`config.mk`:
```
export PLATFORM = asap7
export DESIGN_NAME = hot_addr_pull
export DESIGN_NICKNAME = d
export VERILOG_FILES = /design/src/rtl/hot_addr_pull.sv
export SDC_FILE = /design/constraint.sdc
export NUM_CORES = 1
export LEC_CHECK = 0
export BUFFER_PORTS_ARGS = -buffer_cell BUFx2_ASAP7_75t_R
export CORE_AREA = 1 1 33.9 34.1
export CORNER = BC
export DETAILED_ROUTE_END_ITERATION = 7
export DIE_AREA = 0 0 34.9 35.1
export HOLD_SLACK_MARGIN = 5.0
export PLACE_DENSITY = 0.77
export SYNTH_ARGS = -nofsm -noshare
export SYNTH_HDL_FRONTEND = slang
export SYNTH_SLANG_ARGS = --single-unit
```
`constraint.sdc`:
```
# times in ps, capacitances in fF
create_clock -name axi4_mm_clk -period 1290 [get_ports axi4_mm_clk]
set_clock_uncertainty 5 [all_clocks]
set_input_delay 387 -clock axi4_mm_clk [delete_from_list [all_inputs] [get_ports axi4_mm_clk]]
set_output_delay 387 -clock axi4_mm_clk [all_outputs]
set_load 2 [all_outputs]
```
`src/rtl/hot_addr_pull.sv`:
```
// Host-memory hot-page ring reader: polls 64B lines over AXI4, accepts a line only when
// every entry carries the expected phase bit, and streams the nonzero PFNs out.
module hot_addr_pull #(
  parameter int unsigned RING_SIZE = 65536,
  parameter int unsigned POLL_GAP  = 64,
  parameter logic [11:0] AXI_ID    = 12'h000
) (
  input  logic         axi4_mm_clk,
  input  logic         axi4_mm_rst_n,
  input  logic         enable,
  input  logic [63:0]  ring_base,
  input  logic [5:0]   csr_aruser,
  output logic [11:0]  hapl_arid,
  output logic [63:0]  hapl_araddr,
  output logic [5:0]   hapl_aruser,
  output logic         hapl_arvalid,
  input  logic         hapl_arready,
  input  logic [11:0]  hapl_rid,
  input  logic [511:0] hapl_rdata,
  input  logic [1:0]   hapl_rresp,
  input  logic         hapl_rlast,
  input  logic         hapl_rvalid,
  output logic         hapl_rready,
  output logic         pfn_valid,
  output logic [30:0]  pfn,
  input  logic         pfn_ready,
  output logic [63:0]  consumed_count,
  output logic [15:0]  rd_err_cnt
);

  localparam int unsigned ADDR_W    = 64;
  localparam int unsigned LINE_W    = 512;
  localparam int unsigned PFN_W     = 31;
  localparam int unsigned ENTRIES   = 16;
  localparam int unsigned IDX_W     = 4;
  localparam int unsigned ERR_W     = 16;
  localparam int unsigned USER_W    = 6;
  localparam int unsigned NUM_LINES = RING_SIZE / 64;
  localparam int unsigned OFF_W     = (NUM_LINES > 1) ? $clog2(NUM_LINES) : 1;
  localparam int unsigned GAP_W     = (POLL_GAP > 1) ? $clog2(POLL_GAP) : 1;

  typedef enum logic [2:0] {
    ST_IDLE    = 3'd0,
    ST_AR      = 3'd1,
    ST_R       = 3'd2,
    ST_CHECK   = 3'd3,
    ST_DRAIN   = 3'd4,
    ST_BACKOFF = 3'd5
  } state_e;

  state_e              state_q, state_d;
  logic [ADDR_W-1:0]   araddr_q, araddr_d;
  logic [USER_W-1:0]   aruser_q, aruser_d;
  logic                arvalid_q, arvalid_d;
  logic                rready_q, rready_d;
  logic [LINE_W-1:0]   line_q, line_d;
  logic [1:0]          rresp_q, rresp_d;
  logic [OFF_W-1:0]    offset_q, offset_d;
  logic                phase_q, phase_d;
  logic [IDX_W-1:0]    idx_q, idx_d;
  logic [GAP_W-1:0]    gap_cnt_q, gap_cnt_d;
  logic                pfn_valid_q, pfn_valid_d;
  logic [PFN_W-1:0]    pfn_q, pfn_d;
  logic [63:0]         consumed_q, consumed_d;
  logic [ERR_W-1:0]    err_cnt_q, err_cnt_d;

  logic                phase_ok_c;
  logic                drain_adv_c;
  logic                line_done_c;
  logic                gap_done_c;
  logic [PFN_W-1:0]    nxt_pfn_c;
  logic                unused_rid_rlast;

  assign unused_rid_rlast = ^{hapl_rid, hapl_rlast};

  function automatic logic [PFN_W-1:0] entry_pfn(input logic [LINE_W-1:0] line,
                                                 input logic [IDX_W-1:0]  idx);
    return line[{idx, 5'd0} +: PFN_W];
  endfunction

  // Line is fresh only if every entry's bit 31 matches the expected phase.
  always_comb begin
    phase_ok_c = 1'b1;
    for (int i = 0; i < ENTRIES; i++) begin
      if (line_q[32*i + 31] != phase_q) phase_ok_c = 1'b0;
    end
  end

  assign drain_adv_c = !pfn_valid_q || pfn_ready;
  assign line_done_c = (state_q == ST_DRAIN) && drain_adv_c && (idx_q == IDX_W'(ENTRIES - 1));
  assign gap_done_c  = (gap_cnt_q == GAP_W'(POLL_GAP - 1));

  always_ff @(posedge axi4_mm_clk or negedge axi4_mm_rst_n) begin
    if (!axi4_mm_rst_n) state_q <= ST_IDLE;
    else                state_q <= state_d;
  end

  always_comb begin
    state_d = state_q;
    case (state_q)
      ST_IDLE:    if (enable && (ring_base != '0)) state_d = ST_AR;
      ST_AR:      if (hapl_arready) state_d = ST_R;
      ST_R:       if (hapl_rvalid) state_d = ST_CHECK;
      ST_CHECK:   state_d = ((rresp_q == 2'b00) && phase_ok_c) ? ST_DRAIN : ST_BACKOFF;
      ST_BACKOFF: if (gap_done_c) state_d = enable ? ST_AR : ST_IDLE;
      ST_DRAIN:   if (line_done_c) state_d = enable ? ST_AR : ST_IDLE;
      default:    state_d = ST_IDLE;
    endcase
  end

  always_comb begin
    araddr_d    = araddr_q;
    aruser_d    = aruser_q;
    arvalid_d   = (state_d == ST_AR);
    rready_d    = (state_d == ST_R);
    line_d      = line_q;
    rresp_d     = rresp_q;
    offset_d    = offset_q;
    phase_d     = phase_q;
    idx_d       = idx_q;
    gap_cnt_d   = gap_cnt_q;
    pfn_valid_d = pfn_valid_q;
    pfn_d       = pfn_q;
    consumed_d  = consumed_q;
    err_cnt_d   = err_cnt_q;
    nxt_pfn_c   = entry_pfn(line_q, idx_q + IDX_W'(1));

    case (state_q)
      ST_R: begin
        if (hapl_rvalid) begin
          line_d  = hapl_rdata;
          rresp_d = hapl_rresp;
        end
      end
      ST_CHECK: begin
        gap_cnt_d = '0;
        if (rresp_q != 2'b00) begin
          if (err_cnt_q != '1) err_cnt_d = err_cnt_q + ERR_W'(1);
        end else if (phase_ok_c) begin
          idx_d       = '0;
          pfn_d       = entry_pfn(line_q, '0);
          pfn_valid_d = (entry_pfn(line_q, '0) != '0);
        end
      end
      ST_BACKOFF: gap_cnt_d = gap_cnt_q + GAP_W'(1);
      ST_DRAIN: begin
        // Zero entries still take one cycle with pfn_valid low.
        if (drain_adv_c) begin
          if (idx_q == IDX_W'(ENTRIES - 1)) begin
            pfn_valid_d = 1'b0;
            offset_d    = (offset_q == OFF_W'(NUM_LINES - 1)) ? '0 : offset_q + OFF_W'(1);
            phase_d     = ~phase_q;
            consumed_d  = consumed_q + 64'd1;
          end else begin
            idx_d       = idx_q + IDX_W'(1);
            pfn_d       = nxt_pfn_c;
            pfn_valid_d = (nxt_pfn_c != '0);
          end
        end
      end
      default: ;
    endcase

    // Address and user are latched on AR entry and held until the handshake.
    if ((state_d == ST_AR) && (state_q != ST_AR)) begin
      araddr_d = ring_base + (ADDR_W'(offset_d) << 6);
      aruser_d = csr_aruser;
    end
  end

  always_ff @(posedge axi4_mm_clk or negedge axi4_mm_rst_n) begin
    if (!axi4_mm_rst_n) begin
      araddr_q    <= '0;
      aruser_q    <= '0;
      arvalid_q   <= 1'b0;
      rready_q    <= 1'b0;
      line_q      <= '0;
      rresp_q     <= '0;
      offset_q    <= '0;
      phase_q     <= 1'b0;
      idx_q       <= '0;
      gap_cnt_q   <= '0;
      pfn_valid_q <= 1'b0;
      pfn_q       <= '0;
      consumed_q  <= '0;
      err_cnt_q   <= '0;
    end else begin
      araddr_q    <= araddr_d;
      aruser_q    <= aruser_d;
      arvalid_q   <= arvalid_d;
      rready_q    <= rready_d;
      line_q      <= line_d;
      rresp_q     <= rresp_d;
      offset_q    <= offset_d;
      phase_q     <= phase_d;
      idx_q       <= idx_d;
      gap_cnt_q   <= gap_cnt_d;
      pfn_valid_q <= pfn_valid_d;
      pfn_q       <= pfn_d;
      consumed_q  <= consumed_d;
      err_cnt_q   <= err_cnt_d;
    end
  end

  assign hapl_arid      = AXI_ID;
  assign hapl_araddr    = araddr_q;
  assign hapl_aruser    = aruser_q;
  assign hapl_arvalid   = arvalid_q;
  assign hapl_rready    = rready_q;
  assign pfn_valid      = pfn_valid_q;
  assign pfn            = pfn_q;
  assign consumed_count = consumed_q;
  assign rd_err_cnt     = err_cnt_q;

endmodule

```
# --- Yosys cells after proc, flatten, opt, wreduce, memory -nomap -nowiden ---
# Cells that the tools add are included.
# W data, S select, Z words.
word_totals:
  elab_cells: 119
  memories: 0
  latch_bits: 0
  mem_bits_rw: 0
  mem_bits_ro: 0
  output_inout_bits: 196
  register_bits: 722
classes:
  shift: 1
  bitwise_logic: 1
  multipliers: 0
  reduce_logical: 20
  div_mod_pow: 0
  muxes: 44
  n_lt_le_gt_ge: 0
  n_addsub: 6
  n_eq_ne: 32
ops:
  columns: ["operator", "count"]
  rows:
  - ["$shiftx A512 B10 Y31", 1]
  - ["$mux W31", 4]
  - ["$add A64 B1 Y64 const B", 1]
  - ["$add A64 B16 Y64", 1]
  - ["$reduce_bool A64 Y1", 1]
  - ["$pmux W31 S2", 1]
  - ["$reduce_bool A31 Y1", 2]
  - ["$mux W10", 4]
  - ["$mux W1", 22]
  - ["$pmux W3 S6", 1]
  - ["$add A16 B1 Y16 const B", 1]
  - ["$mux W4", 4]
  - ["$ne A1 B1 Y1", 16]
  - ["$ne A16 B16 Y1 const B", 1]
  - ["$mux W3", 5]
  - ["$pmux W6 S2", 1]
  - ["$add A10 B1 Y10 const B", 1]
  - ["$eq A10 B10 Y1 const B", 1]
  - ["$eq A3 B2 Y1 const B", 3]
  - ["$ne A2 B2 Y1 const B", 4]
  - ["$pmux W4 S2", 1]
  - ["$add A6 B1 Y6 const B", 1]
  - ["$eq A3 B1 Y1 const B", 2]
  - ["$eq A3 B3 Y1 const B", 2]
  - ["16 further kinds", 23]

# --- Logic depth before layout (Yosys ltp) ---
depth:
  ltp_word: 22
  mapped_depth: 15
  ltp_nobuf: 12

# --- Least setup slack after synthesis ---
# Ideal clock, no wire load.
synth_path:
  path_kind: "input-to-reg"
  startpoint: "in pfn_ready"
  endpoint: "reg araddr_q[40], in the netlist hapl_araddr[40]"
  required_ps: 1270.2
  path_buffers: 2
  cell_stages: 14
  t_arrival_ps: 697.4
  setup_ps: 14.8
  slack_ps: 572.8
  cell_sequence: "NOR2x1 > OR5x1 > BUFx2 > OR2x2 > XNOR2x2 > FAx1 > AND2x2 > AO31x2 > MAJx2 > AO31x2 > AO221x1 > BUFx2 > AND4x1 > OA31x2"
synth_via:
  elab_chain_len: 7
synth_lines:
  columns: ["element", "line_no", "source"]
  rows:
  - ["start, declared", "26", "input logic pfn_ready,"]
  - ["$logic_or A1 B1 Y1 *", "89", "assign drain_adv_c = !pfn_valid_q || pfn_ready;"]
  - ["branches (longest 6 deep; another with $add A64 B16 Y64)", null, null]
  - ["end signal, assigned", "188", "araddr_q <= araddr_d;"]
  - ["end, declared", "52", "logic [ADDR_W-1:0] araddr_q, araddr_d;"]
# Every way passes the cells marked *.
# A chain may end at the register's enable or synchronous reset.

# --- Worst setup path after layout ---
layout_path:
  startpoint: "in ring_base[26]"
  endpoint: "reg araddr_q[47], in the netlist hapl_araddr[47]"
layout_via:
  elab_chain_len: 6
layout_lines:
  columns: ["element", "line_no", "source"]
  rows:
  - ["start, declared", "11", "input logic [63:0] ring_base,"]
  - ["branches (longest 6 deep; another with $add A64 B16 Y64)", null, null]
# Parallel ways; which one is timed is not known.

==> flow_metrics.tcl <==
set metrics [dict create \
    fin_ws_ps 467 \
    route.detailed.drc 0 \
    postLayoutCellArea_sq_um 667 \
    peakVddDrop_mv 4.68 \
    clk_path_buf_depth 3 \
    core_area_sq_um 1080 \
    cts_hold_buf 0 \
    die_h_microns 35.1 \
    hold_start "rd_err_cnt[15]" \
    detail-route-antenna-nets 0 \
    mostFrequentLayoutCells "BUFx2, DFFASRHQNx1, TIEHIx1" \
    ys_seq_area_share_pct 48.0 \
    placed_area_sq_um 650 \
    io_pins 799 \
    routabilityCongestion 0.624 \
    status "finished, violations left" \
    start_util_pct 52.7 \
    cts_buffers 39 \
    avgSynthCellArea_sq_um 0.144 \
    rsz0062_at_grt "no" \
    dr.pass1.iters 5 \
    finalCritPeriodShare_pct 63.8 \
    regToRegEndpoint "hapl_araddr[61]" \
    drt_iter0_drc 1565 \
    final_common_cell "BUFx2" \
    violations "max-slew violations" \
    num_antenna_cells 0 \
    fin_nets 5862 \
    fin_tns_setup_ps 0 \
    rr_worst_depth 9 \
    die-width_microns 34.9 \
    synth_cells 3967 \
    grt_max_degree 145 \
    dp_slack_ps 413 \
    crit_end "hapl_araddr[47]" \
    hp-class "flip-flop to flip-flop" \
    n_fill_cell 5702 \
    worstPathArrival_ps 876 \
    criticalPathCategory "input port to flip-flop" \
    cts_resized 0 \
    min_period_ps 823 \
    io_buffers 773 \
    syn_area_sq_um 570 \
    worst_pin_slew_ps 331 \
    slew_viol_final 28 \
    detail_route.vias_per_cell 7.70 \
    relSlewSlack_pct -3.31 \
    synthToLayoutAreaGrowth_pct 17.0 \
    die_area_sq_um 1220 \
    clkLatencyLatePin_ps 79 \
    ff2ff_setup_slack_ps 686 \
    grt_pass1_vias 37753 \
    overflow 0 \
    cts_tree "built" \
    routedWlPerCell_microns 2.91 \
    yosysUniqueCellTypes 42 \
    hold_viol_final 0 \
    wirelength_microns 16300 \
    required_ps 1343 \
    postCtsSetupRepairBufs 0 \
    startpoint_type "input port" \
    grt_pass1_wl_microns 23200 \
    cp_max_fo 63 \
    r2r_start "idx_q[0]" \
    core.rowCount 122 \
    power_density_nw_per_um2 6470 \
    grt_usage_pct 15.5 \
    layout-drive-gt1-share_pct 30.0 \
    utilization_pct 61.7 \
    p_leak_uw 0.322 \
    synth_seq_cells 722 \
    htreeDepth 2 \
    clkTransAtPathRegs_ps 13 \
    hold_ws_ps 36.1 \
    place.detailed.hpwl_microns 12200 \
    dr_total_vias 43101 \
    drv_cap 0 \
    cp-end-kind "flip-flop" \
    clock-sinks 722 \
    ctsRootBufferMaster "BUFx8" \
    startpoint "ring_base[26]" \
    setup_viol 0 \
    fmax_ghz 1.21 \
    yosysWarnings 1 \
]
## cell type report
cell class,instances,area [sq um],area share [%]
clock buffer,53,14.1,2.12
clock inverter,18,2.01,0.302
inverter,425,18.6,2.79
multi-input combinational,2530,257,38.5
sequential,722,274,41.0
tap,306,8.92,1.34
tie,734,32.1,4.81
timing repair buffer,806,60.8,9.12
## worst min path at each step
stage / slack, ps / end / cells after the start
3_3_place_gp: 36 / rd_err_cnt[15] / 1
2_1_floorplan: 32 / rd_err_cnt[15] / 1
5_1_grt: 37 / rd_err_cnt[15] / 1
4_1_cts: 36 / rd_err_cnt[15] / 1
3_5_place_dp: 36 / rd_err_cnt[15] / 1
6_report: 36 / rd_err_cnt[15] / 1
## cells in the mapped netlist
cell type	n	area share, %
OR4x1	85	1.5
AND2x2	238	3.7
DFFASRHQNx1	722	48
OA21x2	82	1.5
OAI22x1	27	0.69
BUFx3	4	0.061
OA22x2	9	0.23
AO32x1	4	0.082
AND5x1	20	0.41
NAND3x1	2	0.056
XOR2x2	8	0.23
NAND2x1	157	2.4
NOR3x1	3	0.084
XNOR2x2	95	2.7
AND3x1	80	1.2
INVx1	425	3.3
AOI22x1	6	0.15
FAx1	1	0.036
AND4x1	74	1.3
BUFx2	281	3.6
MAJx2	4	0.092
BUFx6f	2	0.051
AOI21x1	7	0.14
BUFx4f	1	0.020
AOI211x1	49	1.5
TIELOx1	1	0.0077
XNOR2x1	2	0.061
AO31x2	3	0.12
OA222x2	1	0.031
AO22x1	55	1.3
TIEHIx1	1	0.0077
NOR2x1	395	6.1
OR2x2	58	0.89
AO211x2	25	1.0
OR5x1	24	0.49
AO221x1	15	0.38
OAI21x1	14	0.29
OA211x2	167	3.4
AOI221x1	6	0.21
AO21x1	676	10
OR3x1	127	1.9
OA31x2	11	0.42
## flip-flops by register name, summed over array words and instances (netlist names)
| name | cells |
|---|---|
| state_q | 3 |
| hapl_aruser | 6 |
| consumed_count | 64 |
| hapl_arvalid | 1 |
| pfn | 31 |
| offset_q | 10 |
| hapl_araddr | 64 |
| rd_err_cnt | 16 |
| pfn_valid | 1 |
| rresp_q | 2 |
| phase_q | 1 |
| gap_cnt_q | 6 |
| idx_q | 4 |
| hapl_rready | 1 |
| line_q | 512 |
## metal layers
layer  vias up  routed length (microns)  global-route usage, %
M7           -                        0                      0
M1       15285                        -                      -
M2       23630                     5180                   34.8
M5          18                      982                   5.65
M4         553                     2800                   7.59
M3        3615                     7290                   28.9
M6           0                       10                      0
## critical path: stages
cell     delay [ps]
BUFx2            21
OR4x1            31
OR5x1            37
OR4x1            27
OA211x2          23
OA21x2           18
OAI22x1          47
AO21x2          106
BUFx3            78
AO211x2          35
AND4x1           22
## where the power goes
group / internal [uW] / switching (uW)
Clock: 318 / 315
Combinational: 1080 / 993
Sequential: 1350 / 259
Total: 2750 / 1570
## logic make-up after synthesis
logic type	Yosys count	share of synthesized area, %
xor gates and xnor gates	105	2.96
and+or+nand+nor	1263	20.1
AOI/OAI and AO/OA	1157	21.8
buffers and inverters	713	6.99
DFF	722	48.0
adders and majority gates	5	0.128
other	2	0.0153
## per-stage QoR
stage	instances	total power (uW)
final	5594	4320
after global routing	5594	4440
after CTS	5591	4290
after detailed placement	5520	3670
after global placement	5520	3640
after floorplan	4699	3300
Power figures use the tool's default switching activity.
